--- src/rtl/uart_tx_framer.sv ---
// UART transmit framer: start bit, DATA_BITS data bits LSB first, STOP_BITS stop bits.
// Define UART_TX_PARITY_EN to insert an even-parity bit between data and stop.
module uart_tx_framer #(
  parameter int CLKS_PER_BIT = 1,
  parameter int DATA_BITS    = 8,
  parameter int STOP_BITS    = 1
) (
  input  logic       clk,
  input  logic       reset,
  input  logic [7:0] tx_data,
  input  logic       tx_valid,
  output logic       tx_ready,
  output logic       tx_out,
  output logic       busy,
  output logic       done
);

  localparam int BAUD_W = (CLKS_PER_BIT > 1) ? $clog2(CLKS_PER_BIT) : 1;
  localparam logic [BAUD_W-1:0] BAUD_MAX = BAUD_W'(CLKS_PER_BIT - 1);
  localparam logic [2:0] DATA_LAST = 3'(DATA_BITS - 1);
  localparam logic [2:0] STOP_LAST = 3'(STOP_BITS - 1);

`ifdef UART_TX_PARITY_EN
  typedef enum logic [2:0] {IDLE, START, DATA, PARITY, STOP} state_t;
`else
  typedef enum logic [2:0] {IDLE, START, DATA, STOP} state_t;
`endif

  state_t             state_reg, state_next;
  logic [BAUD_W-1:0]  baud_reg, baud_next;
  logic [2:0]         bit_reg, bit_next;
  logic [7:0]         shift_reg, shift_next;
  logic               tx_out_reg, tx_out_next;
  logic               tx_ready_reg, tx_ready_next;
  logic               busy_reg, busy_next;
  logic               done_reg, done_next;
  logic               baud_wrap;
  logic [7:0]         data_masked;
`ifdef UART_TX_PARITY_EN
  logic               parity_reg, parity_next;
`endif

  // Bits above the frame width never reach the line or the parity.
  genvar gi;
  generate
    for (gi = 0; gi < 8; gi++) begin : g_mask
      if (gi < DATA_BITS) begin : g_keep
        assign data_masked[gi] = tx_data[gi];
      end else begin : g_zero
        assign data_masked[gi] = 1'b0;
      end
    end
  endgenerate

  assign baud_wrap = (baud_reg == BAUD_MAX);

  always_comb begin
    state_next = state_reg;
    baud_next  = baud_reg;
    bit_next   = bit_reg;
    shift_next = shift_reg;
    done_next  = 1'b0;
`ifdef UART_TX_PARITY_EN
    parity_next = parity_reg;
`endif
    if (state_reg != IDLE) begin
      baud_next = baud_wrap ? '0 : baud_reg + 1'b1;
    end
    case (state_reg)
      IDLE: begin
        baud_next = '0;
        bit_next  = '0;
        if (tx_valid) begin
          state_next = START;
          shift_next = data_masked;
`ifdef UART_TX_PARITY_EN
          parity_next = ^data_masked;
`endif
        end
      end
      START: begin
        if (baud_wrap) state_next = DATA;
      end
      DATA: begin
        if (baud_wrap) begin
          shift_next = shift_reg >> 1;
          if (bit_reg == DATA_LAST) begin
            bit_next = '0;
`ifdef UART_TX_PARITY_EN
            state_next = PARITY;
`else
            state_next = STOP;
`endif
          end else begin
            bit_next = bit_reg + 3'd1;
          end
        end
      end
`ifdef UART_TX_PARITY_EN
      PARITY: begin
        if (baud_wrap) state_next = STOP;
      end
`endif
      STOP: begin
        if (baud_wrap) begin
          if (bit_reg == STOP_LAST) begin
            bit_next   = '0;
            state_next = IDLE;
            done_next  = 1'b1;
          end else begin
            bit_next = bit_reg + 3'd1;
          end
        end
      end
      default: state_next = IDLE;
    endcase

    // Line level is decoded from the upcoming state so tx_out leaves a flop.
    tx_out_next = 1'b1;
    case (state_next)
      START:  tx_out_next = 1'b0;
      DATA:   tx_out_next = shift_next[0];
`ifdef UART_TX_PARITY_EN
      PARITY: tx_out_next = parity_next;
`endif
      default: tx_out_next = 1'b1;
    endcase
    tx_ready_next = (state_next == IDLE);
    busy_next     = (state_next != IDLE);
  end

  always_ff @(posedge clk) begin
    if (reset) begin
      state_reg    <= IDLE;
      baud_reg     <= '0;
      bit_reg      <= '0;
      shift_reg    <= '0;
      tx_out_reg   <= 1'b1;
      tx_ready_reg <= 1'b1;
      busy_reg     <= 1'b0;
      done_reg     <= 1'b0;
`ifdef UART_TX_PARITY_EN
      parity_reg   <= 1'b0;
`endif
    end else begin
      state_reg    <= state_next;
      baud_reg     <= baud_next;
      bit_reg      <= bit_next;
      shift_reg    <= shift_next;
      tx_out_reg   <= tx_out_next;
      tx_ready_reg <= tx_ready_next;
      busy_reg     <= busy_next;
      done_reg     <= done_next;
`ifdef UART_TX_PARITY_EN
      parity_reg   <= parity_next;
`endif
    end
  end

  assign tx_out   = tx_out_reg;
  assign tx_ready = tx_ready_reg;
  assign busy     = busy_reg;
  assign done     = done_reg;

endmodule
--- config.mk ---
export PLATFORM = asap7
export DESIGN_NAME = uart_tx_framer
export DESIGN_NICKNAME = d
export VERILOG_FILES = /design/src/rtl/uart_tx_framer.sv
export SDC_FILE = /design/constraint.sdc
export NUM_CORES = 1
export LEC_CHECK = 0
export ABC_AREA = 1
export BUFFER_PORTS_ARGS = -buffer_cell BUFx4_ASAP7_75t_R
export CELL_PAD_IN_SITES_DETAIL_PLACEMENT = 1
export CELL_PAD_IN_SITES_GLOBAL_PLACEMENT = 1
export CORE_UTILIZATION = 39
export CORNER = BC
export DETAILED_ROUTE_END_ITERATION = 7
export HOLD_SLACK_MARGIN = 8.0
export PLACE_DENSITY_LB_ADDON = 0.1
export SYNTH_ARGS = -nofsm -noshare
export SYNTH_HDL_FRONTEND = slang
export SYNTH_SLANG_ARGS = --single-unit
--- constraint.sdc ---
# times in ps, capacitances in fF
create_clock -name clk -period 145 [get_ports clk]
set_input_delay 14.5 -clock clk [delete_from_list [all_inputs] [get_ports clk]]
set_output_delay 14.5 -clock clk [all_outputs]
set_load 3 [all_outputs]
# Word-level counts from Yosys, hierarchy flattened
# Index checks and enable logic that the tools add are counted.
[totals]
input_bits = 11
output_inout_bits = 4
register_bits = 19
[classes]
bitwise = 1
n_addsub = 2
n_mux = 18
n_eq_ne = 9
n_reduce_logical = 11
[op_table]
columns = ["operator", "count"]
rows = [
  ["$mux W3", 10],
  ["$mux W8", 2],
  ["$pmux W8 S2", 1],
  ["$pmux W3 S4", 1],
  ["$eq A3 B2 Y1 const B", 3],
  ["$logic_not A3 Y1", 3],
  ["$pmux W3 S3", 1],
  ["$reduce_bool A3 Y1", 3],
  ["$eq A3 B1 Y1 const B", 2],
  ["$ne A2 B2 Y1 const B", 3],
  ["$reduce_and A3 Y1", 2],
  ["$add A3 B1 Y3 const B", 1],
  ["$eq A3 B3 Y1 const B", 1],
  ["$reduce_or A3 Y1", 1],
  ["$mux W1", 2],
  ["$pmux W1 S2", 1],
  ["$reduce_bool A2 Y1", 1],
  ["$reduce_or A2 Y1", 1],
  ["$add A1 B1 Y1 const B", 1],
  ["$not A1 Y1", 1],
]

# Logic depth before layout (Yosys ltp)
[depth]
word_depth = 6
mapped_depth = 7
depth_no_buf = 6

# Worst setup path after synthesis
# No wires, ideal clock.
[synth_timing]
path_kind = "register -> register"
from = "register state_reg[1]"
to = "register tx_out_reg, in the netlist tx_out"
required_time_ps = 129.6
path_stages_with_launch = 7
setup_slack_ps = -11.9
n_path_buf = 0
arrival_time_ps = 141.5
cell_sequence = "DFFHQNx1 INVx4 OAI21x1 NAND2x1 NAND2x1 AOI21x1 NAND2x2"
[synth_via]
elab_chain_cells = 5
[synth_lines]
columns = ["element", "line_no", "rtl"]
rows = [
  ["start: declaration", "29", "state_t state_reg, state_next;"],
  ["start signal: assignment", "146", "state_reg <= state_next;"],
  ["$mux W3 (on tied branches)", "106, 87", ""],
  ["$mux W3 (on tied branches)", "105, 85", ""],
  ["$pmux W3 S4", "69", "case (state_reg)"],
  ["$eq A3 B2 Y1 / $eq A3 B1 Y1 (equally long branches)", "120", "case (state_next)"],
  ["$pmux W1 S2 *", "120", ""],
  ["end signal: assignment", "150", "tx_out_reg <= tx_out_next;"],
  ["end: declaration", "33", "logic tx_out_reg, tx_out_next;"],
]
# Every way passes the cells marked *; elsewhere a longest branch is shown, timed or not.
# A chain may end at the register's enable or synchronous reset.

# Worst setup path after layout
# Ends and elaborated chain as after synthesis.

==> impl_summary.txt <==
----------------------------------------------------
[Outcome]
  Result of the run ... complete, no violations

[STA]
  RSZ-0062 raised after global routing ... yes
  Slew Limit Headroom ... 0.861
  Crit path setup slack, layout ... around 4.4 ps
  Time the final worst path needs with I/O delays and setup ... between 100 and 150 ps
  Slew at the pin closest to its max-slew limit ... 44.6 ps
  Portion of the clock cycle consumed by the worst path in the final layout ... 0.970
  Number of slew-limit violations in the final report ... 0
  Final-report hold violation count ... 0
  Worst clock skew ... between 2 and 2.5 ps
  Total negative setup slack ... 0 ps
  Achievable frequency ... ~7100 MHz
  Setup Viol. Count Final ... 0

[Floorplanning]
  Area of the die ... between 50 and 60 um^2
  Die height ... around 7.6 um
  Die width ... 7.61 um
  Core ar. ... approximately 30 um^2
  Top-level I/O count ... 15
  Number of rows in the core area ... 20
  Initial standard-cell utilization of the core ... 0.409

[Setup path]
  Setup slack of the worst register-to-register path ... around 4.4 ps
  Critical path peak fanout ... 5
  Setup Crit Path Kind ... reg2reg
  End of the worst register-to-register path ... tx_out$_SDFF_PP1_
  Type of element launching the critical path ... register
  Endpoint arrival time on the critical path ... 169 ps
  CP Data Required Time ... ~170 ps
  Logic depth of the worst register-to-register path ... 6
  Worst reg2reg startpoint ... state_reg[1]$_SDFF_PP0_
  Type of destination of the critical path ... register

[Cells and area]
  Number of fill cells ... approximately 220
  Layout overhead on the synthesized area ... 32.7%
  Net count, final ... 140
  Diodes inserted ... 0
  Share of layout cells above drive strength 1 ... 0.383
  Final Instance Area ... approximately 16 um^2
  Flip-flop count of the largest register after layout ... 8

[Synth]
  Leading post-synthesis cells by instance count ... INVx1_ASAP7_75t_R, DFFHQNx1_ASAP7_75t_R, NAND2x1_ASAP7_75t_R
  Most area-consuming cells after synthesis ... DFFHQNx1_ASAP7_75t_R, AOI21x1_ASAP7_75t_R, NAND2x1_ASAP7_75t_R
  Distinct cells, synth ... 19
  YS warnings ... 1
  Count of state elements after synthesis ... 17
  Fraction of synthesized cell area taken by the top area cell type ... 0.404
  Netlist Area Pre-Place ... approximately 12 um^2
  Synth Area per Inst ... between 0.1 and 0.15 um^2
  Async set or reset register ratio after synthesis ... 0
  Register area share after synthesis ... 0.404
  Cells after Synth ... ~100
  Number of nets in the synthesized netlist ... approximately 110
  Commonest register cell after synthesis ... DFFHQNx1_ASAP7_75t_R
  Largest area contributor in the synthesized netlist ... DFFHQNx1_ASAP7_75t_R
  Most common cell in the synthesized netlist ... INVx1_ASAP7_75t_R

[Power and ir drop]
  Standby leakage power ... between 9 and 10 nW
  Power density over cell area ... 26,600 nW/um^2
  IR drop worst, VDD ... approximately 0.011 V

[Hold path]
  Number of cells on the worst hold path ... 4
  Endpoint, Worst Hold ... shift_reg[5]$_SDFFE_PP0P_
  Hold WC Path Type ... in2reg
  Launch point of the worst hold path ... tx_data[5]

[GRT]
  M4 Resource Use GR ... 0.0155
  M3 Resource Use GR ... 0.0934
  Wire length of the first global-routing pass ... around 360 um
  M2 GRT Util ... 0.0967
  Combined global-route utilization of all metal layers ... 0.0470
  Maximum number of pins on one net before global-route repair ... 11
  Via count of the first global-routing pass ... between 800 and 900
  Total congestion overflow ... 0
  Most Crowded Layer GR ... M2

[Placement]
  IO Port Bufs ... 14
  Pre-CTS setup slack ... -0.732 ps
  HPWL after detailed placement ... about 170 um
  Placed inst area ... 15.2 um^2
  Global placement routability congestion ... approximately 0.46

[CTS]
  Number of buffers between clock root and the deepest sink ... 2
  Clock network latency to the later pin of the worst-skew pair ... 33 ps
  Clock Sink Count ... 17
  CTS tree ... built
  Total number of H-tree levels ... 1
  Clock-pin slew of the registers on the worst-case setup and hold paths ... 24 ps
  Clock root buffer ... BUFx2_ASAP7_75t_R
  Number of buffers added by the clock tree synthesis step ... 3

[Detailed routing]
  Per-cell via count in the routed design ... about 5
  Antenna Violating Nets Remaining ... 0
  1st-pass router iterations ... 2
  Starting DRC count in detailed routing ... 22
  Routed WL ... around 200 um
  Residual DRC count ... 0
  Overall via count from detail_route ... slightly above 800
  Post-DR wirelength/cell ... around 1.2 um

[Run]
  Max cap viols ... 0

----------------------------------------------------
stage by stage:
step / hold slack, ps / total power [mW] / instances / util
4_1_cts: 9.28 / 0.433 / 167 / 0.537
3_5_place_dp: 35.5 / 0.301 / 156 / 0.505
6_report: 9.38 / 0.433 / 168 / 0.542
3_3_place_gp: 35.2 / 0.300 / 156 / 0.505
2_1_floorplan: 16.8 / 0.273 / 98 / -
5_1_grt: 9.40 / 0.444 / 168 / 0.542
where the power goes:
part | switching (mW) | total, mW | internal [mW]
combinational | 0.0537 | 0.0989 | 0.0451
sequential | 0.00647 | 0.199 | 0.193
clock | 0.0602 | 0.135 | 0.0746
total | 0.120 | 0.433 | 0.312
cell families (layout without fill, tap and decap cells):
| group | after synthesis | after routing | synth area share |
|---|---|---|---|
| AOI/OAI and AO/OA | 24 | 24 | 0.240 |
| and+or+nand+nor | 30 | 30 | 0.234 |
| DFF | 17 | 17 | 0.404 |
| buffers and inverters | 27 | 57 | 0.122 |
per-layer routing:
metal	up-vias	routed length, um
M3	25	98
M1	363	-
M6	0	0
M5	0	14
M2	431	84
M7	-	0
M4	12	8
repair_timing:
| action | 4_1_cts | 5_1_grt |
|---|---|---|
| resized for setup | 0 | 1 |
| hold buffers | 7 | 0 |
| endpoints found under the hold margin | 6 | 0 |
| endpoints found under the setup margin | 0 | 2 |
| setup buffers | 0 | 1 |
worst max-delay path by stage:
| stage | start | endpoint | cells past startpoint |
|---|---|---|---|
| 3_5_place_dp | state_reg[1]$_SDFF_PP0_ | tx_out$_SDFF_PP1_ | 6 |
| 6_report | state_reg[1]$_SDFF_PP0_ | tx_out$_SDFF_PP1_ | 6 |
| 4_1_cts | state_reg[1]$_SDFF_PP0_ | tx_out$_SDFF_PP1_ | 6 |
| 5_1_grt | state_reg[1]$_SDFF_PP0_ | tx_out$_SDFF_PP1_ | 6 |
| 2_1_floorplan | state_reg[1]$_SDFF_PP0_ | tx_out$_SDFF_PP1_ | 6 |
| 3_3_place_gp | state_reg[1]$_SDFF_PP0_ | tx_out$_SDFF_PP1_ | 6 |
cell usage in the layout, fill, tap and decap left out, drive strengths merged, types with 3 or more instances in the layout:
cell	count
AND2	5
AND3	3
AOI21	9
AOI22	6
BUF	33
DFFHQN	17
INV	24
NAND2	14
NOR2	7
OA21	3
OAI21	4
cell type report:
class,count,area [um^2],area share
Sequential cell,17,4.97,0.305
Clock buffer,4,0.452,0.0278
Tap cell,40,1.17,0.0716
Inverter,24,1.12,0.0689
Timing Repair Buffer,29,2.70,0.166
Multi-Input combinational cell,54,5.88,0.361
worst max-delay path: stages, from the launching register on:
cell,delay (ps)
DFFHQNx2_ASAP7_75t_R,57
NOR2x2_ASAP7_75t_R,12
BUFx3_ASAP7_75t_R,15
AOI21x1_ASAP7_75t_R,10
NAND2x1_ASAP7_75t_R,18
NAND2x2_ASAP7_75t_R,13
NAND2x2_ASAP7_75t_R,8
No activity file was read; power rests on OpenSTA's default activity.
